The PDK used here is ASAP7 with modified .lib files: the timing, capacitance and power values were changed, while the .lef, .gds and wire RC files are unchanged. All results below are for the modified .lib, and differ from what the original PDK gives.

$ cat config.mk
export PLATFORM = asap7
export DESIGN_NAME = elevator_controller
export DESIGN_NICKNAME = d
export VERILOG_FILES = /design/src/rtl/elevator_pkg.sv /design/src/rtl/elevator_car.sv /design/src/rtl/elevator_controller.sv
export SDC_FILE = /design/constraint.sdc
export NUM_CORES = 1
export LEC_CHECK = 0
export ABC_AREA = 1
export ABC_CLOCK_PERIOD_IN_PS = 1073
export BC_NLDM_LIB_FILES = /design/modified/asap7sc7p5t_AO_RVT_FF_nldm_211120.lib /design/modified/asap7sc7p5t_INVBUF_RVT_FF_nldm_220122.lib /design/modified/asap7sc7p5t_OA_RVT_FF_nldm_211120.lib /design/modified/asap7sc7p5t_SIMPLE_RVT_FF_nldm_211120.lib /design/modified/asap7sc7p5t_SEQ_RVT_FF_nldm_220123.lib
export BUFFER_PORTS_ARGS = -buffer_cell BUFx4_ASAP7_75t_R
export CAP_MARGIN = 20
export CORE_MARGIN = 2
export CORE_UTILIZATION = 45
export CORNER = BC
export DETAILED_ROUTE_END_ITERATION = 16
export GPL_TIMING_DRIVEN = 0
export HOLD_SLACK_MARGIN = 12.0
export PLACE_DENSITY = 0.65
export REMOVE_ABC_BUFFERS = 1
export SETUP_SLACK_MARGIN = 40.0
export SLEW_MARGIN = 20
export SYNTH_ARGS = -nofsm -noshare
export SYNTH_HDL_FRONTEND = slang
export SYNTH_SLANG_ARGS = --single-unit
$ cat constraint.sdc
# times in ps, capacitances in fF
create_clock -name clk -period 1073 [get_ports clk]
set_clock_uncertainty 20 [all_clocks]
set_input_delay 107.3 -clock clk [delete_from_list [all_inputs] [get_ports clk]]
set_output_delay 107.3 -clock clk [all_outputs]
set_load 0.5 [all_outputs]
$ cat src/rtl/elevator_pkg.sv
// Shared types and helpers for the two-shaft elevator controller.
// Holds the simulation-phase and car-state encodings plus the sweep direction rule.
package elevator_pkg;

  typedef enum logic [1:0] {
    START  = 2'd0,
    SIM    = 2'd1,
    PAUSE  = 2'd2,
    ENDING = 2'd3
  } state_e;

  typedef enum logic [1:0] {
    IDLE   = 2'd0,
    MOVING = 2'd1,
    DOORS  = 2'd2
  } car_state_e;

  localparam int         NUM_FLOORS = 6;
  localparam logic [2:0] TOP_FLOOR  = 3'd5;

  // Collective sweep: keep going while calls lie ahead, turn for calls behind,
  // otherwise patrol between the end floors.
  function automatic logic next_dir(input logic [2:0] floor,
                                    input logic       dir,
                                    input logic [5:0] pend);
    logic [5:0] above;
    logic [5:0] below;
    logic       ahead;
    logic       behind;
    above = '0;
    below = '0;
    for (int i = 0; i < NUM_FLOORS; i++) begin
      if (i > int'(floor)) above[i] = pend[i];
      if (i < int'(floor)) below[i] = pend[i];
    end
    ahead  = dir ? |above : |below;
    behind = dir ? |below : |above;
    if (ahead)                   return dir;
    else if (behind)             return ~dir;
    else if (floor == TOP_FLOOR) return 1'b0;
    else if (floor == 3'd0)      return 1'b1;
    else                         return dir;
  endfunction

endpackage

$ cat src/rtl/elevator_car.sv
// One elevator car: sweep FSM, travel/dwell accumulators and its six hall-call latches.
//
//   state  | meaning
//   IDLE   | parked; leaves on the next SIM cycle (or stays at floor 0 when ending)
//   MOVING | accumulating travel; one floor step each time the threshold is reached
//   DOORS  | doors open at the current floor until the dwell threshold is reached
module elevator_car
  import elevator_pkg::*;
#(
  parameter logic [19:0] FLOOR_CYCLES = 20'd1000000,
  parameter logic [19:0] DOOR_CYCLES  = 20'd500000
) (
  input  logic       clk,
  input  logic       rst,
  input  logic [1:0] simState,
  input  logic [1:0] simSpeed,
  input  logic [5:0] req,
  output logic [2:0] floor,
  output logic       doorOpen,
  output logic [5:0] pending
);

  car_state_e  state_q, state_d;
  logic        dir_q, dir_d;
  logic [2:0]  floor_q, floor_d;
  logic [19:0] acc_q, acc_d;
  logic [19:0] dwell_q, dwell_d;
  logic [5:0]  pending_q, pending_d;

  logic [19:0] inc;
  logic [20:0] travel_sum;
  logic [20:0] dwell_sum;
  logic        travel_done;
  logic        dwell_done;
  logic        step_dir;
  logic [2:0]  new_floor;
  logic [5:0]  cur_mask;
  logic [5:0]  new_mask;

  always_comb begin
    inc         = {18'd0, simSpeed} + 20'd1;
    travel_sum  = {1'b0, acc_q} + {1'b0, inc};
    dwell_sum   = {1'b0, dwell_q} + {1'b0, inc};
    travel_done = travel_sum >= {1'b0, FLOOR_CYCLES};
    dwell_done  = dwell_sum >= {1'b0, DOOR_CYCLES};
    // The end floors force the direction before a step so the floor never leaves 0..5.
    if (floor_q == TOP_FLOOR)  step_dir = 1'b0;
    else if (floor_q == 3'd0)  step_dir = 1'b1;
    else                       step_dir = dir_q;
    new_floor = step_dir ? floor_q + 3'd1 : floor_q - 3'd1;
    cur_mask  = 6'd1 << floor_q;
    new_mask  = 6'd1 << new_floor;
  end

  always_comb begin
    state_d   = state_q;
    dir_d     = dir_q;
    floor_d   = floor_q;
    acc_d     = acc_q;
    dwell_d   = dwell_q;
    pending_d = pending_q;

    case (state_e'(simState))
      START: begin
        state_d   = IDLE;
        dir_d     = 1'b1;
        floor_d   = 3'd0;
        acc_d     = '0;
        dwell_d   = '0;
        pending_d = '0;
      end

      SIM: begin
        pending_d = pending_q | req;
        if (state_q == DOORS) pending_d = pending_d & ~cur_mask;
        case (state_q)
          IDLE: begin
            state_d = MOVING;
            dir_d   = next_dir(floor_q, dir_q, pending_q);
          end
          MOVING: begin
            if (travel_done) begin
              acc_d   = '0;
              floor_d = new_floor;
              if ((pending_q & new_mask) != 6'd0) begin
                state_d   = DOORS;
                dir_d     = step_dir;
                pending_d = pending_d & ~new_mask;
              end else begin
                dir_d = next_dir(new_floor, step_dir, pending_q);
              end
            end else begin
              acc_d = travel_sum[19:0];
            end
          end
          DOORS: begin
            if (dwell_done) begin
              dwell_d = '0;
              state_d = MOVING;
              dir_d   = next_dir(floor_q, dir_q, pending_q);
            end else begin
              dwell_d = dwell_sum[19:0];
            end
          end
          default: state_d = IDLE;
        endcase
      end

      ENDING: begin
        pending_d = '0;
        case (state_q)
          IDLE: begin
            if (floor_q != 3'd0) begin
              state_d = MOVING;
              dir_d   = 1'b0;
            end
          end
          MOVING: begin
            dir_d = 1'b0;
            if (floor_q == 3'd0) begin
              state_d = IDLE;
              acc_d   = '0;
            end else if (travel_done) begin
              acc_d   = '0;
              floor_d = floor_q - 3'd1;
              if (floor_q == 3'd1) state_d = IDLE;
            end else begin
              acc_d = travel_sum[19:0];
            end
          end
          DOORS: begin
            if (dwell_done) begin
              dwell_d = '0;
              state_d = MOVING;
              dir_d   = 1'b0;
            end else begin
              dwell_d = dwell_sum[19:0];
            end
          end
          default: state_d = IDLE;
        endcase
      end

      default: ;  // PAUSE freezes everything, including the call latches
    endcase
  end

  always_ff @(posedge clk) begin
    if (rst) begin
      state_q   <= IDLE;
      dir_q     <= 1'b1;
      floor_q   <= 3'd0;
      acc_q     <= '0;
      dwell_q   <= '0;
      pending_q <= '0;
    end else begin
      state_q   <= state_d;
      dir_q     <= dir_d;
      floor_q   <= floor_d;
      acc_q     <= acc_d;
      dwell_q   <= dwell_d;
      pending_q <= pending_d;
    end
  end

  assign floor    = floor_q;
  assign doorOpen = (state_q == DOORS);
  assign pending  = pending_q;

endmodule

$ cat src/rtl/elevator_controller.sv
// Two-shaft elevator controller: left car serves hall calls [5:0], right car [11:6].
// Reports both car floors to the people controller as {right, left}.
module elevator_controller
  import elevator_pkg::*;
#(
  parameter logic [19:0] FLOOR_CYCLES = 20'd1000000,
  parameter logic [19:0] DOOR_CYCLES  = 20'd500000
) (
  input  logic        clk,
  input  logic        rst,
  input  logic [1:0]  simState,
  input  logic [1:0]  simSpeed,
  input  logic [11:0] floorsRequested,
  output logic [5:0]  elevatorStates,
  output logic [1:0]  doorsOpen,
  output logic [11:0] pendingRequests
);

  logic [2:0] left_floor;
  logic [2:0] right_floor;
  logic       left_door;
  logic       right_door;
  logic [5:0] left_pend;
  logic [5:0] right_pend;

  elevator_car #(
    .FLOOR_CYCLES(FLOOR_CYCLES),
    .DOOR_CYCLES (DOOR_CYCLES)
  ) u_left (
    .clk     (clk),
    .rst     (rst),
    .simState(simState),
    .simSpeed(simSpeed),
    .req     (floorsRequested[5:0]),
    .floor   (left_floor),
    .doorOpen(left_door),
    .pending (left_pend)
  );

  elevator_car #(
    .FLOOR_CYCLES(FLOOR_CYCLES),
    .DOOR_CYCLES (DOOR_CYCLES)
  ) u_right (
    .clk     (clk),
    .rst     (rst),
    .simState(simState),
    .simSpeed(simSpeed),
    .req     (floorsRequested[11:6]),
    .floor   (right_floor),
    .doorOpen(right_door),
    .pending (right_pend)
  );

  assign elevatorStates  = {right_floor, left_floor};
  assign doorsOpen       = {right_door, left_door};
  assign pendingRequests = {right_pend, left_pend};

endmodule

$ cat asap7_excerpts/config.mk
# Some lines of asap7/config.mk
# A value set with ?= is a default, which the design's own settings replace.
export DONT_USE_CELLS          = *x1p*_ASAP7* *xp*_ASAP7*
export DONT_USE_CELLS          += SDF* ICG*
export MIN_ROUTING_LAYER       ?= M2
export MIN_CLK_ROUTING_LAYER   ?= M4
export MAX_ROUTING_LAYER       ?= M7
$ cat asap7_excerpts/tech.lef
# Some lines of asap7/lef/asap7_tech_1x_201209.lef
LAYER M2
  TYPE ROUTING ;
  DIRECTION HORIZONTAL ;
  WIDTH 0.018 ;
  PITCH 0.045 0.036 ;
END M2
LAYER M3
  TYPE ROUTING ;
  DIRECTION VERTICAL ;
  PITCH 0.036 ;
  WIDTH 0.018 ;
END M3
LAYER M4
  TYPE ROUTING ;
  DIRECTION HORIZONTAL ;
  PITCH 0.048 ;
  WIDTH 0.024 ;
END M4
LAYER M5
  TYPE ROUTING ;
  DIRECTION VERTICAL ;
  PITCH 0.048 ;
  WIDTH 0.024 ;
END M5
LAYER M6
  TYPE ROUTING ;
  DIRECTION HORIZONTAL ;
  PITCH 0.064 ;
  WIDTH 0.032 ;
END M6
LAYER M7
  TYPE ROUTING ;
  DIRECTION VERTICAL ;
  PITCH 0.064 ;
  WIDTH 0.032 ;
  TYPE ROUTING ;
  DIRECTION VERTICAL ;
END M7
# Some lines of asap7/lef/asap7sc7p5t_28_R_1x_220121a.lef
SITE asap7sc7p5t
  CLASS CORE ;
  SIZE 0.054 BY 0.270 ;
END asap7sc7p5t
$ cat asap7_excerpts/setRC.tcl
# Some lines of asap7/setRC.tcl
# kohm/um and fF/um, for estimates until the routed wires are extracted.
set_layer_rc -layer M2 -resistance 4.62311E-02 -capacitance 1.84542E-01
set_layer_rc -layer M3 -resistance 3.63251E-02 -capacitance 1.53955E-01
set_layer_rc -layer M4 -resistance 2.03083E-02 -capacitance 1.89434E-01
set_layer_rc -layer M5 -resistance 1.93005E-02 -capacitance 1.71593E-01
set_layer_rc -layer M6 -resistance 1.18619E-02 -capacitance 1.76146E-01
set_layer_rc -layer M7 -resistance 1.25311E-02 -capacitance 1.47030E-01
set_wire_rc -signal -resistance 3.23151E-02 -capacitance 1.73323E-01
set_wire_rc -clock -resistance 5.13971E-02 -capacitance 1.44549E-01
$ cat asap7_excerpts/modified/cells.lib
/* modified .lib (not the original values) */
/* An excerpt, not the whole library; the values are the modified ones that the flow read. Cells:
   for some kinds of gate, the type with the most instances after synthesis (run 1). It also covers
   part of the worst setup path after layout (run 1). Delay tables are given for some arcs of that
   path, cut to the rows and columns near its slews and loads. The other tables are samples, cut to
   their first index points. Units and nominal conditions, the same in each file, are given once.
   Everything else is left out. */
/* /design/modified/asap7sc7p5t_AO_RVT_FF_nldm_211120.lib (modified) */
library (asap7sc7p5t_AO_RVT_FF_nldm_211120) {
  delay_model : table_lookup;
  capacitive_load_unit (1,ff);
  leakage_power_unit : "1pW";
  time_unit : "1ps";
  voltage_unit : "1V";
  nom_voltage : 0.77;
  lu_table_template (delay_template_7x7_x1) {
    variable_1 : input_net_transition;
    variable_2 : total_output_net_capacitance;
  }
  cell (AOI21x1_ASAP7_75t_R) {
    area : 0.11664;
    leakage_power () {
      value : 50.0914;
    }
    pin (Y) {
      direction : output;
      function : "(!A1 * !B) + (!A2 * !B)";
      timing () {
        related_pin : "A1";
        timing_sense : negative_unate;
        timing_type : combinational;
        cell_rise (delay_template_7x7_x1) {
          index_1 ("40, 80, 160");
          index_2 ("0.36, 0.72, 1.44");
          values ( \
            "16.9536, 19.7292, 24.5255", \
            "21.5084, 25.0372, 31.1291", \
            "28.4426, 33.0859, 41.0938" \
          );
        }
      }
    }
    pin (A1) {
      direction : input;
      capacitance : 1.30178;
      rise_capacitance : 1.28444;
      fall_capacitance : 1.30178;
    }
    pin (A2) {
      direction : input;
      capacitance : 1.14426;
      rise_capacitance : 1.14328;
      fall_capacitance : 1.14426;
    }
    pin (B) {
      direction : input;
      capacitance : 1.3037;
      rise_capacitance : 1.3037;
      fall_capacitance : 1.30109;
    }
  }
}
/* /design/modified/asap7sc7p5t_INVBUF_RVT_FF_nldm_220122.lib (modified) */
library (asap7sc7p5t_INVBUF_RVT_FF_nldm_211120) {
  lu_table_template (delay_template_7x7_x1) {
    variable_1 : input_net_transition;
    variable_2 : total_output_net_capacitance;
  }
  cell (BUFx2_ASAP7_75t_R) {
    area : 0.0729;
    leakage_power () {
      value : 62.6246;
    }
    pin (Y) {
      direction : output;
      function : "A";
    }
    pin (A) {
      direction : input;
      capacitance : 0.478945;
      rise_capacitance : 0.478945;
      fall_capacitance : 0.478666;
    }
  }
  cell (BUFx4_ASAP7_75t_R) {
    area : 0.10206;
    pin (Y) {
      direction : output;
      function : "A";
      timing () {
        related_pin : "A";
        timing_sense : positive_unate;
        timing_type : combinational;
        cell_fall (delay_template_7x7_x1) {
          index_1 ("5, 10");
          index_2 ("2.88, 5.76");
          values ( \
            "33.7262, 38.2921", \
            "36.4062, 41.0557" \
          );
        }
      }
    }
    pin (A) {
      direction : input;
      capacitance : 0.483032;
      rise_capacitance : 0.483032;
      fall_capacitance : 0.482636;
    }
  }
  cell (INVx1_ASAP7_75t_R) {
    area : 0.04374;
    leakage_power () {
      value : 19.2436;
    }
    pin (Y) {
      direction : output;
      function : "!A";
      timing () {
        related_pin : "A";
        timing_sense : negative_unate;
        timing_type : combinational;
        cell_rise (delay_template_7x7_x1) {
          index_1 ("20, 40");
          index_2 ("1.44, 2.88, 5.76, 11.52");
          values ( \
            "18.6029, 25.8796, 38.1214, 62.3258", \
            "24.7718, 34.5195, 49.2798, 73.8679" \
          );
        }
      }
    }
    pin (A) {
      direction : input;
      capacitance : 0.74525;
      rise_capacitance : 0.745209;
      fall_capacitance : 0.74525;
    }
  }
}
/* /design/modified/asap7sc7p5t_OA_RVT_FF_nldm_211120.lib (modified) */
library (asap7sc7p5t_OA_RVT_FF_nldm_211120) {
  lu_table_template (delay_template_7x7_x1) {
    variable_1 : input_net_transition;
    variable_2 : total_output_net_capacitance;
  }
  cell (OA21x2_ASAP7_75t_R) {
    area : 0.10206;
    leakage_power () {
      value : 82.8751;
    }
    pin (Y) {
      direction : output;
      function : "(A1 * B) + (A2 * B)";
      timing () {
        related_pin : "A1";
        timing_sense : positive_unate;
        timing_type : combinational;
        cell_rise (delay_template_7x7_x1) {
          index_1 ("5, 10");
          index_2 ("1.44, 2.88");
          values ( \
            "29.351, 34.0999", \
            "32.0936, 36.8436" \
          );
        }
      }
    }
    pin (A1) {
      direction : input;
      capacitance : 0.581256;
      rise_capacitance : 0.573513;
      fall_capacitance : 0.581256;
    }
    pin (A2) {
      direction : input;
      capacitance : 0.609581;
      rise_capacitance : 0.609581;
      fall_capacitance : 0.609516;
    }
    pin (B) {
      direction : input;
      capacitance : 0.598142;
      rise_capacitance : 0.598142;
      fall_capacitance : 0.591497;
    }
  }
}
/* /design/modified/asap7sc7p5t_SIMPLE_RVT_FF_nldm_211120.lib (modified) */
library (asap7sc7p5t_SIMPLE_RVT_FF_nldm_250407) {
  lu_table_template (delay_template_7x7) {
    variable_1 : input_net_transition;
    variable_2 : total_output_net_capacitance;
  }
  power_lut_template (power_template_7x7) {
    variable_1 : input_transition_time;
    variable_2 : total_output_net_capacitance;
  }
  cell (AND2x2_ASAP7_75t_R) {
    area : 0.08748;
    cell_leakage_power : 60.3171;
    leakage_power () {
      value : 60.3171;
    }
    pin (Y) {
      direction : output;
      function : "(A * B)";
      timing () {
        related_pin : "A";
        timing_sense : positive_unate;
        timing_type : combinational;
        cell_rise (delay_template_7x7) {
          index_1 ("5, 10");
          index_2 ("1.44, 2.88");
          values ( \
            "17.0054, 19.9172", \
            "18.1404, 21.0495" \
          );
        }
      }
    }
    pin (A) {
      direction : input;
      capacitance : 0.62208;
      rise_capacitance : 0.62208;
      fall_capacitance : 0.60966;
    }
    pin (B) {
      direction : input;
      capacitance : 0.634712;
      rise_capacitance : 0.633753;
      fall_capacitance : 0.634712;
    }
  }
  cell (FAx1_ASAP7_75t_R) {
    area : 0.20412;
    cell_leakage_power : 129.433;
    leakage_power () {
      value : 129.433;
    }
    pin (CON) {
      direction : output;
      function : "(!A * !B) + (!A * !CI) + (!B * !CI)";
    }
    pin (SN) {
      direction : output;
      function : "(A * B * !CI) + (A * !B * CI) + (!A * B * CI) + (!A * !B * !CI)";
      timing () {
        related_pin : "B";
        timing_sense : non_unate;
        timing_type : combinational;
        cell_fall (delay_template_7x7) {
          index_1 ("80, 160, 320");
          index_2 ("1.44, 2.88, 5.76");
          values ( \
            "71.0933, 97.1259, 144.259", \
            "88.5877, 119.074, 172.826", \
            "113.808, 149.96, 213.262" \
          );
        }
      }
    }
    pin (A) {
      direction : input;
      capacitance : 2.24761;
      rise_capacitance : 2.24761;
      fall_capacitance : 2.24554;
    }
    pin (B) {
      direction : input;
      capacitance : 2.46618;
      rise_capacitance : 2.46258;
      fall_capacitance : 2.46618;
    }
    pin (CI) {
      direction : input;
      capacitance : 1.81642;
      rise_capacitance : 1.81394;
      fall_capacitance : 1.81642;
    }
  }
  cell (NAND2x1_ASAP7_75t_R) {
    area : 0.08748;
    cell_leakage_power : 46.7346;
    leakage_power () {
      value : 46.7346;
    }
    pin (Y) {
      direction : output;
      function : "(!A) + (!B)";
      timing () {
        related_pin : "A";
        timing_sense : negative_unate;
        timing_type : combinational;
        cell_rise (delay_template_7x7) {
          index_1 ("10, 20");
          index_2 ("0.72, 1.44, 2.88");
          values ( \
            "13.0576, 15.8574, 21.3043", \
            "17.0891, 20.4204, 26.082" \
          );
        }
      }
      internal_power () {
        related_pin : "B";
        rise_power (power_template_7x7) {
          index_1 ("5, 10");
          index_2 ("0.72, 1.44");
          values ( \
            "0.284891, 0.311478", \
            "0.259838, 0.282905" \
          );
        }
      }
    }
    pin (A) {
      direction : input;
      capacitance : 0.949502;
      rise_capacitance : 0.949502;
      fall_capacitance : 0.919873;
    }
    pin (B) {
      direction : input;
      capacitance : 0.950884;
      rise_capacitance : 0.949467;
      fall_capacitance : 0.950884;
    }
  }
  cell (NOR2x1_ASAP7_75t_R) {
    area : 0.08748;
    cell_leakage_power : 42.2031;
    leakage_power () {
      value : 42.2031;
    }
    pin (Y) {
      direction : output;
      function : "(!A * !B)";
      internal_power () {
        related_pin : "B";
        rise_power (power_template_7x7) {
          index_1 ("5, 10, 20");
          index_2 ("0.72, 1.44");
          values ( \
            "0.576949, 0.590283", \
            "0.562125, 0.573182", \
            "0.559505, 0.565116" \
          );
        }
      }
    }
    pin (A) {
      direction : input;
      capacitance : 1.08944;
      rise_capacitance : 1.05275;
      fall_capacitance : 1.08944;
    }
    pin (B) {
      direction : input;
      capacitance : 1.10419;
      rise_capacitance : 1.10419;
      fall_capacitance : 1.10223;
    }
  }
  cell (NOR3x1_ASAP7_75t_R) {
    area : 0.16038;
    pin (Y) {
      direction : output;
      function : "(!A * !B * !C)";
      timing () {
        related_pin : "A";
        timing_sense : negative_unate;
        timing_type : combinational;
        cell_fall (delay_template_7x7) {
          index_1 ("20, 40");
          index_2 ("1.44, 2.88, 5.76");
          values ( \
            "13.8696, 18.4398, 26.1461", \
            "17.5606, 23.4915, 32.8826" \
          );
        }
      }
    }
    pin (A) {
      direction : input;
      capacitance : 1.43523;
      rise_capacitance : 1.43523;
      fall_capacitance : 1.43052;
    }
    pin (B) {
      direction : input;
      capacitance : 1.39649;
      rise_capacitance : 1.34722;
      fall_capacitance : 1.39649;
    }
    pin (C) {
      direction : input;
      capacitance : 1.3572;
      rise_capacitance : 1.30257;
      fall_capacitance : 1.3572;
    }
  }
  cell (OR4x1_ASAP7_75t_R) {
    area : 0.10206;
    cell_leakage_power : 52.5834;
    leakage_power () {
      value : 52.5834;
    }
    pin (Y) {
      direction : output;
      function : "(A) + (B) + (C) + (D)";
      timing () {
        related_pin : "A";
        timing_sense : positive_unate;
        timing_type : combinational;
        cell_rise (delay_template_7x7) {
          index_1 ("5, 10");
          index_2 ("0.72, 1.44, 2.88");
          values ( \
            "10.3712, 12.5125, 16.5285", \
            "11.853, 13.997, 18.0247" \
          );
        }
      }
    }
    pin (A) {
      direction : input;
      capacitance : 0.801455;
      rise_capacitance : 0.801455;
      fall_capacitance : 0.799564;
    }
    pin (B) {
      direction : input;
      capacitance : 0.748647;
      rise_capacitance : 0.734616;
      fall_capacitance : 0.748647;
    }
    pin (C) {
      direction : input;
      capacitance : 0.747047;
      rise_capacitance : 0.731593;
      fall_capacitance : 0.747047;
    }
    pin (D) {
      direction : input;
      capacitance : 0.76914;
      rise_capacitance : 0.752337;
      fall_capacitance : 0.76914;
    }
  }
  cell (XOR2x2_ASAP7_75t_R) {
    area : 0.16038;
    cell_leakage_power : 127.753;
    leakage_power () {
      value : 127.753;
    }
    pin (Y) {
      direction : output;
      function : "(A * !B) + (!A * B)";
      timing () {
        related_pin : "A";
        timing_sense : non_unate;
        timing_type : combinational;
        cell_rise (delay_template_7x7) {
          index_1 ("5, 10, 20");
          index_2 ("2.88, 5.76");
          values ( \
            "32.3611, 37.9059", \
            "34.2151, 39.7587", \
            "37.433, 42.9801" \
          );
        }
      }
    }
    pin (A) {
      direction : input;
      capacitance : 0.796661;
      rise_capacitance : 0.734975;
      fall_capacitance : 0.796661;
    }
    pin (B) {
      direction : input;
      capacitance : 0.865392;
      rise_capacitance : 0.865392;
      fall_capacitance : 0.86016;
    }
  }
}
/* /design/modified/asap7sc7p5t_SEQ_RVT_FF_nldm_220123.lib (modified) */
library (asap7sc7p5t_SEQ_RVT_FF_nldm_220123) {
  lu_table_template (delay_template_7x7) {
    variable_1 : input_net_transition;
    variable_2 : total_output_net_capacitance;
  }
  power_lut_template (passive_power_template_7x1) {
    variable_1 : input_transition_time;
  }
  cell (DFFHQNx1_ASAP7_75t_R) {
    area : 0.2916;
    leakage_power () {
      value : 126.586;
    }
    pin (QN) {
      direction : output;
      function : "IQN";
      timing () {
        related_pin : "CLK";
        timing_sense : non_unate;
        timing_type : rising_edge;
        cell_rise (delay_template_7x7) {
          index_1 ("5, 10, 20");
          index_2 ("0.72, 1.44, 2.88");
          values ( \
            "46.9193, 51.5498, 59.1207", \
            "49.1056, 53.6808, 61.2604", \
            "52.6695, 57.3027, 64.8723" \
          );
        }
      }
    }
    pin (CLK) {
      direction : input;
      capacitance : 0.621192;
      rise_capacitance : 0.615764;
      fall_capacitance : 0.621192;
      internal_power () {
        when : "(!D * !QN)";
        fall_power (passive_power_template_7x1) {
          index_1 ("5, 10, 20");
          values ( \
            "0.649645, 0.644401, 0.639734" \
          );
        }
      }
    }
    pin (D) {
      direction : input;
      capacitance : 0.739406;
      rise_capacitance : 0.739406;
      fall_capacitance : 0.736915;
    }
    ff (IQN,IQNN) {
      clocked_on : "CLK";
      next_state : "!D";
    }
  }
}
Results with the modified .lib:
# --- Word level (Yosys, flattened, before mapping) ---
# Index checks and enable logic that the tools add are counted.
totals:
  reg_bits: 104
  input_bits: 18
  out_inout_bits: 20
  wordCells: 525
classes:
  add_sub_neg: 9
  n_lt_le_gt_ge: 48
  n_eq_ne: 46
  shifts: 4
  mux: 352
  n_bitwise: 16
  n_reduce_logical: 38
ops:
  columns: ["operator", "count"]
  rows:
  - ["2-to-1 mux 1 bit", 284]
  - ["2-to-1 mux 20 bit", 12]
  - ["case mux 20 bit (3 select lines)", 2]
  - ["adder 20 x 20 -> 21 bit", 4]
  - ["case mux 20 bit (2 select lines)", 2]
  - ["2-to-1 mux 6 bit", 10]
  - ["greater-or-equal comparator 21 x 19 -> 1 bit (second input constant)", 2]
  - ["greater-or-equal comparator 21 x 20 -> 1 bit (second input constant)", 2]
  - ["bitwise AND 6 bit", 6]
  - ["2-to-1 mux 3 bit", 12]
  - ["case mux 2 bit (3 select lines)", 6]
  - ["OR reduction 6 bit", 6]
  - ["!= test 3 x 2 -> 1 bit (second input constant)", 10]
  - ["OR reduction 5 bit", 6]
  - ["2-to-1 mux 2 bit", 14]
  - ["!= test 4 x 2 -> 1 bit (second input constant)", 7]
  - ["greater-than comparator 2 x 3 -> 1 bit (first input constant)", 8]
  - ["greater-than comparator 3 bit (first input constant)", 8]
  - ["less-than comparator 1 x 3 -> 1 bit (first input constant)", 8]
  - ["less-than comparator 2 x 3 -> 1 bit (first input constant)", 8]
  - ["less-than comparator 3 bit (first input constant)", 8]
  - ["NOT 6 bit", 4]
  - ["case mux 6 bit (2 select lines)", 2]
  - ["AND reduction 6 bit", 4]
  - ["other kinds (26)", 78]

# --- Longest topological paths before layout ---
# Gate-level depths: netlist (run 1).
depth:
  depth_word: 19
  ltp_mapped: 21
  mapped_depth_nobuf: 20

# --- Modules after synthesis ---
# A second synthesis (run 1) with hierarchy kept.
hier_totals:
  cells_unflattened: 1232
  hier_area_um2: 141.353
modules_own_cells:
  columns: ["mod", "n_inst", "cells_per_inst", "area_each_um2", "seq_area_each_um2"]
  rows:
  - ["elevator_car (u_left)", 1, 644, 73.833, 14.872]
  - ["elevator_car (u_right)", 1, 586, 67.374, 14.872]
  - ["elevator_controller", 1, 2, 0.146, 0.000]

# --- Least setup slack after synthesis (run 1) ---
# OpenSTA, ideal clock, no wires.
synth_path:
  kind: "input-to-reg"
  start: "in simSpeed[1]"
  end: "reg u_right.state_q[1]"
  setup_ps: 18.8
  t_arrival_ps: 536.2
  required_ps: 1034.2
  slack_ps: 497.9
  stages: 17
  n_path_buf: 0
  cell_sequence: "INVx1 > FAx1 > AOI21x1 > NOR2x1 > NAND2x2 > NOR2x1 > INVx1 > NOR2x1 > XOR2x2 > NOR2x1 > NAND2x1 > NOR3x1 > NOR2x1 > NAND2x1 > NAND2x1 > NOR3x1 > NOR3x1"
synth_via:
  elab_chain_len: 6
  elab_cells_between_ends: 12
  cone_classes: "3 x add/sub; 2 x order compare; 2 x eq/ne; 4 x mux; 1 x reduce/logical"
synth_rtl:
  columns: ["element", "line", "source"]
  rows:
  - ["start, declared", "elevator_controller.sv:12", "input logic [1:0] simSpeed,"]
  - ["adder 2 x 1 -> 3 bit *", "elevator_car.sv:41", "inc = {18'd0, simSpeed} + 20'd1;"]
  - ["adder 20 x 20 -> 21 bit", "elevator_car.sv:43", "dwell_sum = {1'b0, dwell_q} + {1'b0, inc};"]
  - ["greater-or-equal comparator 21 x 19 -> 1 bit", "elevator_car.sv:45", "dwell_done = dwell_sum >= {1'b0, DOOR_CYCLES};"]
  - ["2-to-1 mux 2 bit", null, null]
  - ["case mux 2 bit (3 select lines) (on tied branches)", null, null]
  - ["case mux 2 bit (3 select lines)", null, null]
  - ["end signal, assigned", "elevator_car.sv:157", "state_q <= state_d;"]
  - ["end, declared", "elevator_car.sv:23", "car_state_e state_q, state_d;"]
# Mark *: on every way between the ends. The rest lies on a longest branch, timed or not.
# A chain may end at the register's enable or synchronous reset.

# --- Final worst setup path (run 1) ---
# Ends and elaborated chain as after synthesis.

# --- Use of the excerpt's cells after synthesis (run 1) ---
synth_cell_usage:
  columns: ["lib_cell", "count", "total_area_um2"]
  rows:
  - ["NOR2x1", 290, 25.369]
  - ["INVx1", 132, 5.774]
  - ["NAND2x1", 116, 10.148]
  - ["DFFHQNx1", 102, 29.743]
  - ["AND2x2", 74, 6.474]
  - ["XOR2x2", 60, 9.623]
  - ["BUFx2", 53, 3.864]
  - ["NOR3x1", 45, 7.217]
  - ["AOI21x1", 41, 4.782]
  - ["OA21x2", 41, 4.184]
  - ["OR4x1", 29, 2.960]
  - ["FAx1", 6, 1.225]
  - ["other types (31)", 260, 29.014]
  - ["all cells", 1249, 140.376]

# --- Slew, load and delay along the final worst setup path (run 1) ---
# Extracted parasitics: loads include the wires, and delays are computed at the effective capacitance, not at the whole load.
layout_path_start:
  kind: "input-to-reg"
  input_arrival_ps: 107.3
layout_arcs:
  columns: ["lib_cell", "pins", "edges", "wire_delay_in_ps", "input_transition_ps", "fanout", "load_cap_fF", "cell_delay_ps", "out_arrival_ps"]
  rows:
  - ["BUFx4", "A->Y", "fall->fall", 0.2, 0.5, 4, 4.66, 33.9, 141.4]
  - ["INVx1", "A->Y", "fall->rise", 0.4, 21.0, 3, 7.90, 47.4, 189.1]
  - ["FAx1", "B->SN", "rise->fall", 0.7, 82.8, 1, 1.53, 73.2, 263.0]
  - ["AOI21x1", "A1->Y", "fall->rise", 0.1, 48.1, 1, 1.18, 24.0, 287.1]
  - ["NOR2x1", "B->Y", "rise->fall", 0.1, 35.0, 3, 3.61, 23.2, 310.4]
  - ["NAND2x2", "B->Y", "fall->rise", 0.2, 34.1, 5, 5.89, 29.5, 340.1]
  - ["NOR2x1", "B->Y", "rise->fall", 1.0, 38.8, 3, 3.23, 22.9, 364.0]
  - ["INVx1", "A->Y", "fall->rise", 0.4, 28.8, 2, 1.95, 24.2, 388.6]
  - ["NOR2x1", "A->Y", "rise->fall", 0.2, 30.5, 1, 0.92, 14.6, 403.3]
  - ["XOR2x2", "A->Y", "fall->rise", 0.1, 15.3, 3, 3.60, 37.2, 440.7]
  - ["NOR2x1", "A->Y", "rise->fall", 0.2, 20.0, 1, 0.98, 12.8, 453.7]
  - ["NAND2x1", "A->Y", "fall->rise", 0.1, 13.4, 1, 1.68, 18.3, 472.0]
  - ["NOR3x1", "A->Y", "rise->fall", 0.2, 22.3, 4, 4.37, 22.7, 494.9]
  - ["NOR2x1", "B->Y", "fall->rise", 0.8, 35.0, 3, 3.71, 24.6, 520.3]
  - ["NAND2x1", "B->Y", "rise->fall", 0.2, 34.3, 7, 9.24, 42.8, 563.3]
  - ["NAND2x1", "B->Y", "fall->rise", 0.6, 69.0, 1, 1.49, 30.1, 594.0]
  - ["NOR3x1", "B->Y", "rise->fall", 0.1, 33.9, 1, 1.74, 20.4, 614.5]
  - ["NOR3x1", "B->Y", "fall->rise", 0.2, 23.9, 1, 0.87, 13.3, 627.9]
layout_capture:
  t_arrival_ps: 628.0
  required_ps: 1135.3
  slack_ps: 507.3

Results with the modified .lib:
==> run metrics, run 1 <==
outcome=finished, final reports clean; Die Width=21.7 microns; Starting DRT DRC Count=160; main area contributors after synthesis=DFFHQNx1 21%, NOR2x1 18%, NAND2x1 7.2%; Fmax=1770 MHz; cell area after synthesis=140 sq um; Boundary Pins=38; Global Route Usage Sum=6.75%; grt total ovfl=0; total CTS buffers=9; Synth Register Bits=102; Syn-to-layout area delta=4.42%; setup bufs post-CTS=0; Post-synth top cells=290 x NOR2x1, 132 x INVx1, 116 x NAND2x1; hold-fix buffers at CTS=0; Multi-input gate area=98.9 sq um; # setup viols final=0; max-cap viol count=0; Mean Syn Cell Area=0.112 sq um; asr flop ratio synth=0%; cell with the most instances after synthesis=NOR2x1; H-Tree Depth=3; drt via density=6.96; Worst Hold Margin=40.5 ps; WS Path Type=input pin to flop; number of port buffers=37; adder-cell share of the synthesized area=1.15%; post-synthesis sequential area ratio=21.2%; TritonCTS clock tree=built; Initial Utilization=46.1%; Worst-path clk slew=45 ps; Yosys cell types=43; crit path DAT=628 ps; Worst-Margin Slew=183 ps; setup TNS=0 ps; Post-DP Area=144 sq um; post-synthesis simple-gate area fraction=47.8%; Layout Nets=1263; Design Area, Final=147 sq um; Avg WL per Cell=1.92 microns; drt first pass iters=4; dominant synthesized flop cell=DFFHQNx1; num rows=64; RSZ-0062 raised after global routing=no; hold depth=2; Yosys top cell by area=DFFHQNx1; final wirelength=2630 microns; Root Driver=BUFx4; DP Wirelength=1980 microns; vias in the first global route=8892; Post-CTS Resized=0; Bufs on Longest Clock Path=2; final period utilization=52.7%; Final Hold Violating Endpoints=0; post-synthesis compound-gate area fraction=13.0%; global-route wire length before repair=4260 microns; cell count after synthesis=1249; CP endpoint kind=flop; RePlAce Congestion=0.556; share of layout cells above drive strength 1=23.6%; Reg2Reg Depth=16; Hold Crit Class=input pin to flop; area share of the largest cell type after synthesis=21.2%; Clock Sinks=102; CP startpoint kind=input pin; Synth Warn #=1; CP required=1135 ps; Final Util=48.2%; crit-path max FO=7; Vias=9550; pin count of the biggest net entering global routing=55; drt drc=0; maximum vdd drop=0.833 mV; largest family of logic cells by synthesized area=simple AND/OR/NAND/NOR gates; pwr/cell area=2380 nW/um^2; ANT cells=0; Max Slew Vio Count=0; post-synthesis xor/xnor area fraction=8.48%; DIE HEIGHT=21.7 microns; core box area=304 sq um; DRT antenna net count=0; relative slew slack=42.8%; Lkg Pwr=71.0 nW; minimum clock period=566 ps; clock latency on the worst-skew pair=98 ps; Filler Cell Count=1644; FF/Latch Area=29.7 sq um; total die area=469 sq um
[cell type report]
type / count / area share, %
sequential: 102 / 20.3
clock inverter: 3 / 0.189
inverter: 141 / 4.38
tap: 128 / 2.55
clock buffer: 13 / 1.46
timing repair buffer: 42 / 3.67
multi-input combinational: 943 / 67.5
[per-layer routing]
| metal | track usage [%] | vias up | wire length [microns] |
|---|---|---|---|
| M2 | 16.5 | 5220 | 1160 |
| M1 | - | 3967 | - |
| M5 | 1.47 | 0 | 48 |
| M7 | 0 | - | 0 |
| M4 | 1.02 | 43 | 143 |
| M3 | 13.5 | 320 | 1280 |
| M6 | 0 | 0 | 0 |
[flip-flops by register name (all words and copies together), names as in the netlist]
signal and count:
u_left.acc_q 20, u_right.acc_q 20, u_left.dwell_q 19, u_right.dwell_q 19, u_left.pending 6, u_right.pending 6
u_left.floor 3, u_right.floor 3, u_left.state_q 2, u_right.state_q 2, u_left.dir_q 1, u_right.dir_q 1
[path summary, 6_finish.rpt]
check,start,endpoint,slack [ps]
setup reg to reg,u_right.dwell_q[1]$_SDFFE_PP0P_,u_right.state_q[1]$_SDFFE_PP0P_,530
hold reg to reg,u_left.acc_q[4]$_SDFFE_PP0P_,u_left.acc_q[4]$_SDFFE_PP0P_,50
hold / removal,rst,u_left.acc_q[6]$_SDFFE_PP0P_,40
setup / recovery,simSpeed[1],u_right.state_q[1]$_SDFFE_PP0P_,507
[stage by stage]
stage                     worst slack (ps)  std cells  power [mW]
final                                  507       1372       0.349
after global routing                   488       1372       0.361
after CTS                              510       1370       0.351
after detailed placement               411       1354       0.236
after global placement                 371       1351       0.235
after floorplan                        498       1186       0.218
[power by group]
group          total [mW]  internal (mW)  leakage [nW]  switching, mW
clock network       0.117         0.0581          1.51         0.0589
registers           0.138          0.132          14.0        0.00583
logic              0.0945         0.0401          55.4         0.0544
[cells by family after synthesis]
kind of cell | after synthesis
buf+inv | 204
flops | 102
simple gates | 695
compound gates | 165
xor+xnor | 74
fa+ha+maj | 9
[cells in the final DEF (no fill, tap or decap), types with 3 or more instances in the layout]
| cell type | n |
|---|---|
| AOI22x1 | 7 |
| BUFx16f | 5 |
| AO221x1 | 12 |
| INVx5 | 3 |
| BUFx4 | 46 |
| OR4x1 | 29 |
| NAND2x2 | 11 |
| OA21x2 | 41 |
| INVx2 | 6 |
| INVx3 | 3 |
| DFFHQNx1 | 102 |
| OR3x1 | 9 |
| NAND2x1 | 116 |
| OR2x2 | 8 |
| AND4x1 | 18 |
| AND3x1 | 69 |
| NAND3x1 | 7 |
| MAJx2 | 3 |
| FAx1 | 6 |
| OAI21x1 | 21 |
| NOR3x1 | 45 |
| AO21x1 | 35 |
| AOI21x1 | 41 |
| NOR2x1 | 290 |
| OR5x1 | 8 |
| XNOR2x2 | 12 |
| AND2x2 | 74 |
| NOR2x2 | 9 |
| INVx1 | 131 |
| XOR2x2 | 60 |
[critical path: stages]
cell     delay (ps)
BUFx4            34
INVx1            47
FAx1             73
AOI21x1          24
NOR2x1           23
NAND2x2          30
NOR2x1           23
INVx1            24
NOR2x1           15
XOR2x2           37
NOR2x1           13
NAND2x1          18
NOR3x1           23
NOR2x1           25
NAND2x1          43
NAND2x1          30
NOR3x1           20
NOR3x1           13
(Power assumes the default switching activity.)
==> run 2: changes to the inputs <==
--- a/config.mk
+++ b/config.mk
@@ -5,8 +5,8 @@
 export SDC_FILE = /design/constraint.sdc
 export NUM_CORES = 1
 export LEC_CHECK = 0
-export ABC_AREA = 1
-export ABC_CLOCK_PERIOD_IN_PS = 1073
+export ABC_AREA = 0
+export ABC_CLOCK_PERIOD_IN_PS = 480
 export BC_NLDM_LIB_FILES = /design/modified/asap7sc7p5t_AO_RVT_FF_nldm_211120.lib /design/modified/asap7sc7p5t_INVBUF_RVT_FF_nldm_220122.lib /design/modified/asap7sc7p5t_OA_RVT_FF_nldm_211120.lib /design/modified/asap7sc7p5t_SIMPLE_RVT_FF_nldm_211120.lib /design/modified/asap7sc7p5t_SEQ_RVT_FF_nldm_220123.lib
 export BUFFER_PORTS_ARGS = -buffer_cell BUFx4_ASAP7_75t_R
 export CAP_MARGIN = 20
@@ -16,7 +16,7 @@
 export DETAILED_ROUTE_END_ITERATION = 16
 export GPL_TIMING_DRIVEN = 0
 export HOLD_SLACK_MARGIN = 12.0
-export PLACE_DENSITY = 0.65
+export PLACE_DENSITY = 0.68
 export REMOVE_ABC_BUFFERS = 1
 export SETUP_SLACK_MARGIN = 40.0
 export SLEW_MARGIN = 20
==> constraint.sdc (replaced) <==
# times in ps, capacitances in fF
create_clock -name clk -period 480 [get_ports clk]
set_clock_uncertainty 20 [all_clocks]
set_input_delay 48 -clock clk [delete_from_list [all_inputs] [get_ports clk]]
set_output_delay 48 -clock clk [all_outputs]
set_load 0.5 [all_outputs]
Results with the modified .lib:
==> run 2 against run 1 <==
The run now ends with setup timing unresolved. Core utilization increased by 4.5 points. Sequential power is 120% higher. Hold slack got worse by 25 ps. First-iteration DRC count is 33% higher. Routed wire length grew 2.4%. Via count increased by 3.7%. Sequential share of layout area up 1.6 points. Largest cell class unchanged. Critical path depth is 6 lower. Synthesized area fell by 14%. Register-to-register slack got worse by 570 ps. Cell count is 10% lower. Clock power up 100%.
==> run metrics, run 2 <==
outcome=finished, violations left; failing checks=setup timing; fin worst setup slack=-36.9 ps (-544 ps); Vias=9899 (+3.7%); final wirelength=2700 microns (+2.4%); DRT antenna net count=0 (unchanged); M3 WL=1340 microns (+5.3%); worst r2r src=u_right.dwell_q[1]$_SDFFE_PP0P_; Starting DRT DRC Count=213 (+33%); asr flop ratio synth=0% (unchanged); Reg2Reg Depth=12 (-4); post-synthesis sequential area ratio=24.7% (+3.6 points); share of layout cells above drive strength 1=39.8% (+16 points); Yosys top cell by area=DFFHQNx1; Synth Register Bits=102 (unchanged); Routed M2 length=1060 microns (-8.6%); Mean Syn Cell Area=0.116 sq um (+3.6%); TritonCTS clock tree=built; WP buf/inv=3 (unchanged); Boundary Pins=38 (unchanged); dpl cells=1108 (-18%); post-synthesis compound-gate area fraction=30.3% (+17 points); Post-synth top cells=102 x DFFHQNx1, 90 x INVx1, 80 x AO21x1; Avg WL per Cell=2.18 microns (+14%); Global Route Usage Sum=7.63% (+0.88 points); pin count of the biggest net entering global routing=39 (-29%); crit path DAT=580 ps (-48 ps); Clock Sinks=102 (unchanged); adder-cell share of the synthesized area=1.02% (-0.13 points); Yosys cell types=46 (+7.0%); r2r setup slk=-37 ps (-567 ps); Max Slew Vio Count=0 (unchanged); main area contributors after synthesis=DFFHQNx1 25%, OA21x2 5.9%, AO21x1 5.8%; dominant synthesized flop cell=DFFHQNx1; ANT cells=0 (unchanged); ordered list of cells on the worst path=FAx1 > INVx1 > OA21x2 > OR3x2 > BUFx6f > OR3x1 > AO21x1 > AND5x2 > AOI21x1 > BUFx3 > OA21x2 > AND3x1; global-route wire length before repair=4290 microns (+0.77%); pwr/cell area=5150 nW/um^2 (+120%); total CTS buffers=9 (unchanged); cell mode on critical path=OA21x2; CP startpoint kind=flop; number of port buffers=37 (unchanged); Worst-Margin Slew=196 ps (+12.4 ps); drt via density=8.02 (+15%); Design Area, Final=136 sq um (-7.0%); maximum vdd drop=4.72 mV (+470%); max incr delay on CP=71 ps (-2 ps); # setup viols final=66 (+66); Lkg Pwr=72.5 nW (+2.1%); clock latency on the worst-skew pair=97 ps (about the same); Final Hold Violating Endpoints=0 (unchanged); num rows=59 (-7.8%); H-Tree Depth=3 (unchanged); RSZ-0062 raised after global routing=yes; hold_sp=floorsRequested[8]; total die area=414 sq um (-12%); CP endpoint kind=flop; largest family of logic cells by synthesized area=compound AO/OA/AOI/OAI gates; slowest CP cell=DFFHQNx1; Top delay family on crit path=compound AO/OA/AOI/OAI gates; post-synthesis simple-gate area fraction=30.2% (-18 points); Root Driver=BUFx4; RePlAce Congestion=0.550 (-0.95%); hold depth=5 (+3); post-synthesis xor/xnor area fraction=4.94% (-3.5 points); hold endpoint=u_right.pending[2]$_SDFFE_PP0P_; final period utilization=108%; Power, Total=0.702 mW (+100%); Fmax=1930 MHz; minimum clock period=517 ps; setup TNS=-916 ps (-916 ps); Layout Nets=1136 (-10%); WS Path Type=flop to flop; Post-DP Area=121 sq um (-15%); Routed M4 length=239 microns (+67%); DIE HEIGHT=20.3 microns (-6.1%); DP Wirelength=1750 microns (-11%); Worst-path clk slew=45 ps (about the same); max-cap viol count=0 (unchanged); core box area=259 sq um (-15%); drt first pass iters=5 (+1); Filler Cell Count=1309 (-20%); most frequent cells in the layout=91 x DFFHQNx1, 82 x INVx1, 77 x AO21x1; CP required=543 ps (-592 ps); r2r endpoint=u_right.dwell_q[3]$_SDFFE_PP0P_; cell count after synthesis=1032 (-17%); drt drc=0 (unchanged); commonest non-fill, non-tap cell in the layout=DFFHQNx1; Die Width=20.3 microns (-6.1%); Syn-to-layout area delta=13.4%; cell area after synthesis=120 sq um (-14%); Hold Crit Class=input pin to flop; vias in the first global route=8836 (-0.63%); non-filler instance count after layout=1235 (-10%); Bufs on Longest Clock Path=2 (unchanged); Placement Setup Slack=-185 ps (-596 ps); relative slew slack=38.9% (-3.9 points); cell with the most instances after synthesis=DFFHQNx1; area share of the largest cell type after synthesis=24.7% (+3.6 points); grt total ovfl=0 (unchanged); Synth Warn #=1 (unchanged); crit-path max FO=6 (-1); Initial Utilization=46.4% (+0.28 points); top flop regs=u_left.acc_q (20), u_right.acc_q (20)
[run 2: area by class of cell]
cell class	count	area (sq um)	area share (%)
Timing Repair Buffer	146	15.1	11.1
Clock inverter	4	0.583	0.428
Tap cell	118	3.44	2.52
Inverter	92	4.30	3.15
Clock buffer	12	1.71	1.25
Multi-Input combinational cell	761	81.3	59.6
Sequential cell	102	29.9	21.9
[run 2: how the worst max path moves through the flow]
stage / startpoint / end / slack [ps] / depth (start not counted)
floorplan: u_right.floor[2]$_SDFFE_PP0P_ / u_right.dir_q$_SDFFE_PP1P_ / -107 / 10
global placement: simSpeed[0] / u_right.state_q[0]$_SDFFE_PP0P_ / -191 / 12
detailed placement: simSpeed[0] / u_right.state_q[0]$_SDFFE_PP0P_ / -185 / 12
CTS: u_right.dwell_q[1]$_SDFFE_PP0P_ / u_right.dwell_q[3]$_SDFFE_PP0P_ / -38 / 12
global route: u_right.dwell_q[1]$_SDFFE_PP0P_ / u_right.dwell_q[3]$_SDFFE_PP0P_ / -52 / 12
finish: u_right.dwell_q[1]$_SDFFE_PP0P_ / u_right.dwell_q[3]$_SDFFE_PP0P_ / -37 / 12
[run 2: power by group]
group | switching [mW] | total (mW) | internal (mW)
clock network | 0.131 | 0.235 | 0.104
registers | 0.0120 | 0.304 | 0.292
logic | 0.0794 | 0.163 | 0.0835
[run 2: layer usage]
layer  GRT usage, %  vias to the layer above
M1                -                     3816
M2             18.5                     5458
M3             15.6                      566
M4             1.50                       57
M5             1.22                        2
M6                0                        0
M7                0                        -
[run 2: cells by family after synthesis]
family / Yosys count
simple gates: 388
compound gates: 326
buf+inv: 173
flops: 102
xor+xnor: 37
fa+ha+maj: 6
[run 2: repair_timing]
action / CTS / global route
hold buffers: 8 / 1
pin swaps: 105 / 50
gates cloned: 3 / 1
resized for setup: 51 / 6
endpoints found under the setup margin: 106 / 98
endpoints found under the hold margin: 20 / 1
setup buffers: 82 / 16
[run 2: tightest hold or removal path, delay by kind of cell]
kind | cells | cell delay (ps)
AO/OA/AOI/OAI | 2 | 46
buffers and inverters | 2 | 51
AND/OR/NAND/NOR | 1 | 8
[run 2: metrics by stage]
step / utilization (%) / hold WS (ps)
after CTS: 51.9 / 13.5
after detailed placement: 46.9 / 41.5
after global routing: 52.7 / 13.8
final: 52.7 / 15.9
after floorplan: - / 22.0
after global placement: 46.7 / 41.1
==> run 3: changes to the inputs <==
--- a/config.mk
+++ b/config.mk
@@ -5,7 +5,7 @@
 export SDC_FILE = /design/constraint.sdc
 export NUM_CORES = 1
 export LEC_CHECK = 0
-export ABC_AREA = 0
+export ABC_AREA = 1
 export ABC_CLOCK_PERIOD_IN_PS = 480
 export BC_NLDM_LIB_FILES = /design/modified/asap7sc7p5t_AO_RVT_FF_nldm_211120.lib /design/modified/asap7sc7p5t_INVBUF_RVT_FF_nldm_220122.lib /design/modified/asap7sc7p5t_OA_RVT_FF_nldm_211120.lib /design/modified/asap7sc7p5t_SIMPLE_RVT_FF_nldm_211120.lib /design/modified/asap7sc7p5t_SEQ_RVT_FF_nldm_220123.lib
 export BUFFER_PORTS_ARGS = -buffer_cell BUFx4_ASAP7_75t_R
Results with the modified .lib:
==> run 3 against run 2 <==
The flow still finishes with violations (setup timing). Final area is 16% higher. Global-route usage is 0.63 points lower. Die area is 13% higher. Largest cell class unchanged.
==> run metrics, run 3 (synthesis gave the netlist of run 1 again) <==
outcome=finished, violations left; failing checks=setup timing; Lkg Pwr=82.2 nW (+13%); top flop regs=u_left.acc_q (20), u_right.acc_q (20); total die area=469 sq um (+13%); fin worst setup slack=-16.2 ps (+20.7 ps); Reg2Reg Depth=16 (+4); share of layout cells above drive strength 1=33.4% (-6.4 points); Avg WL per Cell=1.88 microns (-14%); Power Internal=0.501 mW (+4.5%); ANT cells=0 (unchanged); DRT antenna net count=0 (unchanged); setup TNS=-199 ps (+717 ps); grt total ovfl=0 (unchanged); Design Area, Final=158 sq um (+16%); DP Wirelength=1950 microns (+12%); maximum vdd drop=1.57 mV (-67%); Power, Total=0.771 mW (+9.7%); drt via density=6.88 (-14%); core box area=304 sq um (+17%); Worst-path clk slew=43 ps (-2 ps); final period utilization=103% (-4.3 points); Multi-input gate area=101 sq um (+25%); clock latency on the worst-skew pair=98 ps (about the same); Starting DRT DRC Count=148 (-31%); Boundary Pins=38 (unchanged); non-filler instance count after layout=1466 (+19%); hold depth=4 (-1); number of port buffers=37 (unchanged); pwr/cell area=4880 nW/um^2 (-5.2%); crit path DAT=558 ps (-22 ps); Initial Utilization=46.1% (-0.28 points); Final Util=51.9% (-0.75 points); M3 WL=1360 microns (+1.3%); Layout Nets=1358 (+20%); Clk pwr share=30.3% (-3.2 points); crit-path max FO=7 (+1); max-cap viol count=0 (unchanged); hold endpoint=u_left.acc_q[9]$_SDFFE_PP0P_; drt drc=0 (unchanged); CP endpoint kind=flop; commonest non-fill, non-tap cell in the layout=NOR2x1; CP startpoint kind=flop; H-Tree Depth=3 (unchanged); worst r2r src=u_right.dwell_q[1]$_SDFFE_PP0P_; WS Path Type=flop to flop; Worst-Margin Slew=187 ps (-8.79 ps); FF/Latch Area=29.9 sq um (about the same); Fmax=2020 MHz (+4.2%); RSZ-0062 raised after global routing=yes; Net Sw Frac=35.0% (+3.3 points); Max Slew Vio Count=0 (unchanged); drt first pass iters=4 (-1); Global Route Usage Sum=7.00% (-0.63 points); Clock Sinks=102 (unchanged); Comb pwr share=29.9% (+6.7 points); Post-DP Area=143 sq um (+18%); r2r endpoint=u_right.state_q[1]$_SDFFE_PP0P_; num rows=64 (+8.5%); Routed M4 length=163 microns (-32%); sw power=0.270 mW (+21%); Worst Hold Margin=19.9 ps (+3.99 ps); minimum clock period=496 ps (-20.7 ps); TritonCTS clock tree=built; Die Width=21.7 microns (+6.5%); total CTS buffers=9 (unchanged); DIE HEIGHT=21.7 microns (+6.5%); final wirelength=2760 microns (+2.3%); relative slew slack=41.6% (+2.7 points); global-route wire length before repair=4460 microns (+3.8%); Syn-to-layout area delta=12.5%; most frequent cells in the layout=280 x NOR2x1, 116 x INVx1, 100 x NAND2x1; Vias=10100 (+1.9%); CP required=542 ps (about the same); pin count of the biggest net entering global routing=55 (+41%); Routed M2 length=1180 microns (+11%); Seq pwr share=39.8% (-3.5 points); # setup viols final=36 (-45%); hold_sp=rst; vias in the first global route=9414 (+6.5%); dpl cells=1354 (+22%); Final Hold Violating Endpoints=0 (unchanged); RePlAce Congestion=0.556 (+1.1%); Filler Cell Count=1587 (+21%); r2r setup slk=-16 ps (+21 ps); Placement Setup Slack=-118 ps (+67.2 ps); Bufs on Longest Clock Path=2 (unchanged); Root Driver=BUFx4; Hold Crit Class=input pin to flop
-- run 3: changes by cell type in the layout (fill, tap and decap cells not counted), moves of 15 or more --
cell / before / now
INVx1: 82 / 116
NOR2x1: 58 / 280
AO21x1: 77 / 34
NAND2x2: 5 / 27
XOR2x2: 14 / 60
AND3x1: 45 / 67
NAND2x1: 39 / 100
OAI21x1: 43 / 21
OA211x2: 30 / 2
OR2x2: 23 / 8
OR3x1: 67 / 8
NOR3x1: 8 / 41
NOR2x2: 3 / 20
OA21x2: 71 / 41
-- run 3: routing by layer --
| layer | part of all wire, % | vias to the layer above | GRT usage [%] |
|---|---|---|---|
| M1 | - | 4153 | - |
| M2 | 43 | 5504 | 17.0 |
| M3 | 49 | 380 | 14.1 |
| M4 | 5.9 | 47 | 1.11 |
| M5 | 2.0 | 0 | 1.55 |
| M6 | 0 | 0 | 0 |
| M7 | 0 | - | 0 |
-- run 3: final cells by class --
| cell class | instances | area share, % |
|---|---|---|
| clock buffer | 13 | 1.15 |
| timing repair inverter | 1 | 0.0646 |
| sequential | 102 | 18.9 |
| timing repair buffer | 135 | 8.86 |
| multi-input combinational | 944 | 64.3 |
| inverter | 141 | 4.28 |
| clock inverter | 2 | 0.111 |
| tap | 128 | 2.36 |
-- run 3: power by group through the flow --
stage	sequential [mW]	combinational [mW]	clock, mW
after floorplan	0.317	0.169	0
after global placement	0.318	0.206	0
after detailed placement	0.318	0.209	0
after CTS	0.307	0.225	0.237
after global routing	0.308	0.240	0.247
final	0.307	0.230	0.233
-- run 3: worst max-delay path by stage --
| stage | from | to | slack, ps | depth (start not counted) |
|---|---|---|---|---|
| after detailed placement | simSpeed[1] | u_right.state_q[1]$_SDFFE_PP0P_ | -118 | 18 |
| after floorplan | u_right.state_q[1]$_SDFFE_PP0P_ | u_right.acc_q[18]$_SDFFE_PP0P_ | -66 | 7 |
| final | u_right.dwell_q[1]$_SDFFE_PP0P_ | u_right.state_q[1]$_SDFFE_PP0P_ | -16 | 16 |
| after CTS | u_right.dwell_q[1]$_SDFFE_PP0P_ | u_right.state_q[1]$_SDFFE_PP0P_ | -14 | 16 |
| after global routing | u_right.dwell_q[1]$_SDFFE_PP0P_ | u_right.state_q[1]$_SDFFE_PP0P_ | -32 | 16 |
| after global placement | rst | u_left.acc_q[5]$_SDFFE_PP0P_ | -163 | 4 |
-- run 3: repair_timing --
action	CTS	global route
setup endpoints to repair	102	101
hold buffers	18	2
pin swaps	80	63
endpoints found under the hold margin	17	10
gates cloned	2	0
setup buffers	49	24
gates resized for setup	66	16
-- run 3: worst max-delay path, stage by stage (launching register included) --
cell and delay (ps):
DFFHQNx2 73, FAx1 55, AOI21x1 26, NOR2x1 24, NAND2x2 29, BUFx6f 35
NOR2x2 10, AND3x1 19, XOR2x2 34, NOR2x1 12, NAND2x2 18, NOR3x2 23
NOR2x2 20, NAND2x2 28, NAND2x2 24, NOR3x1 15, NOR3x1 12
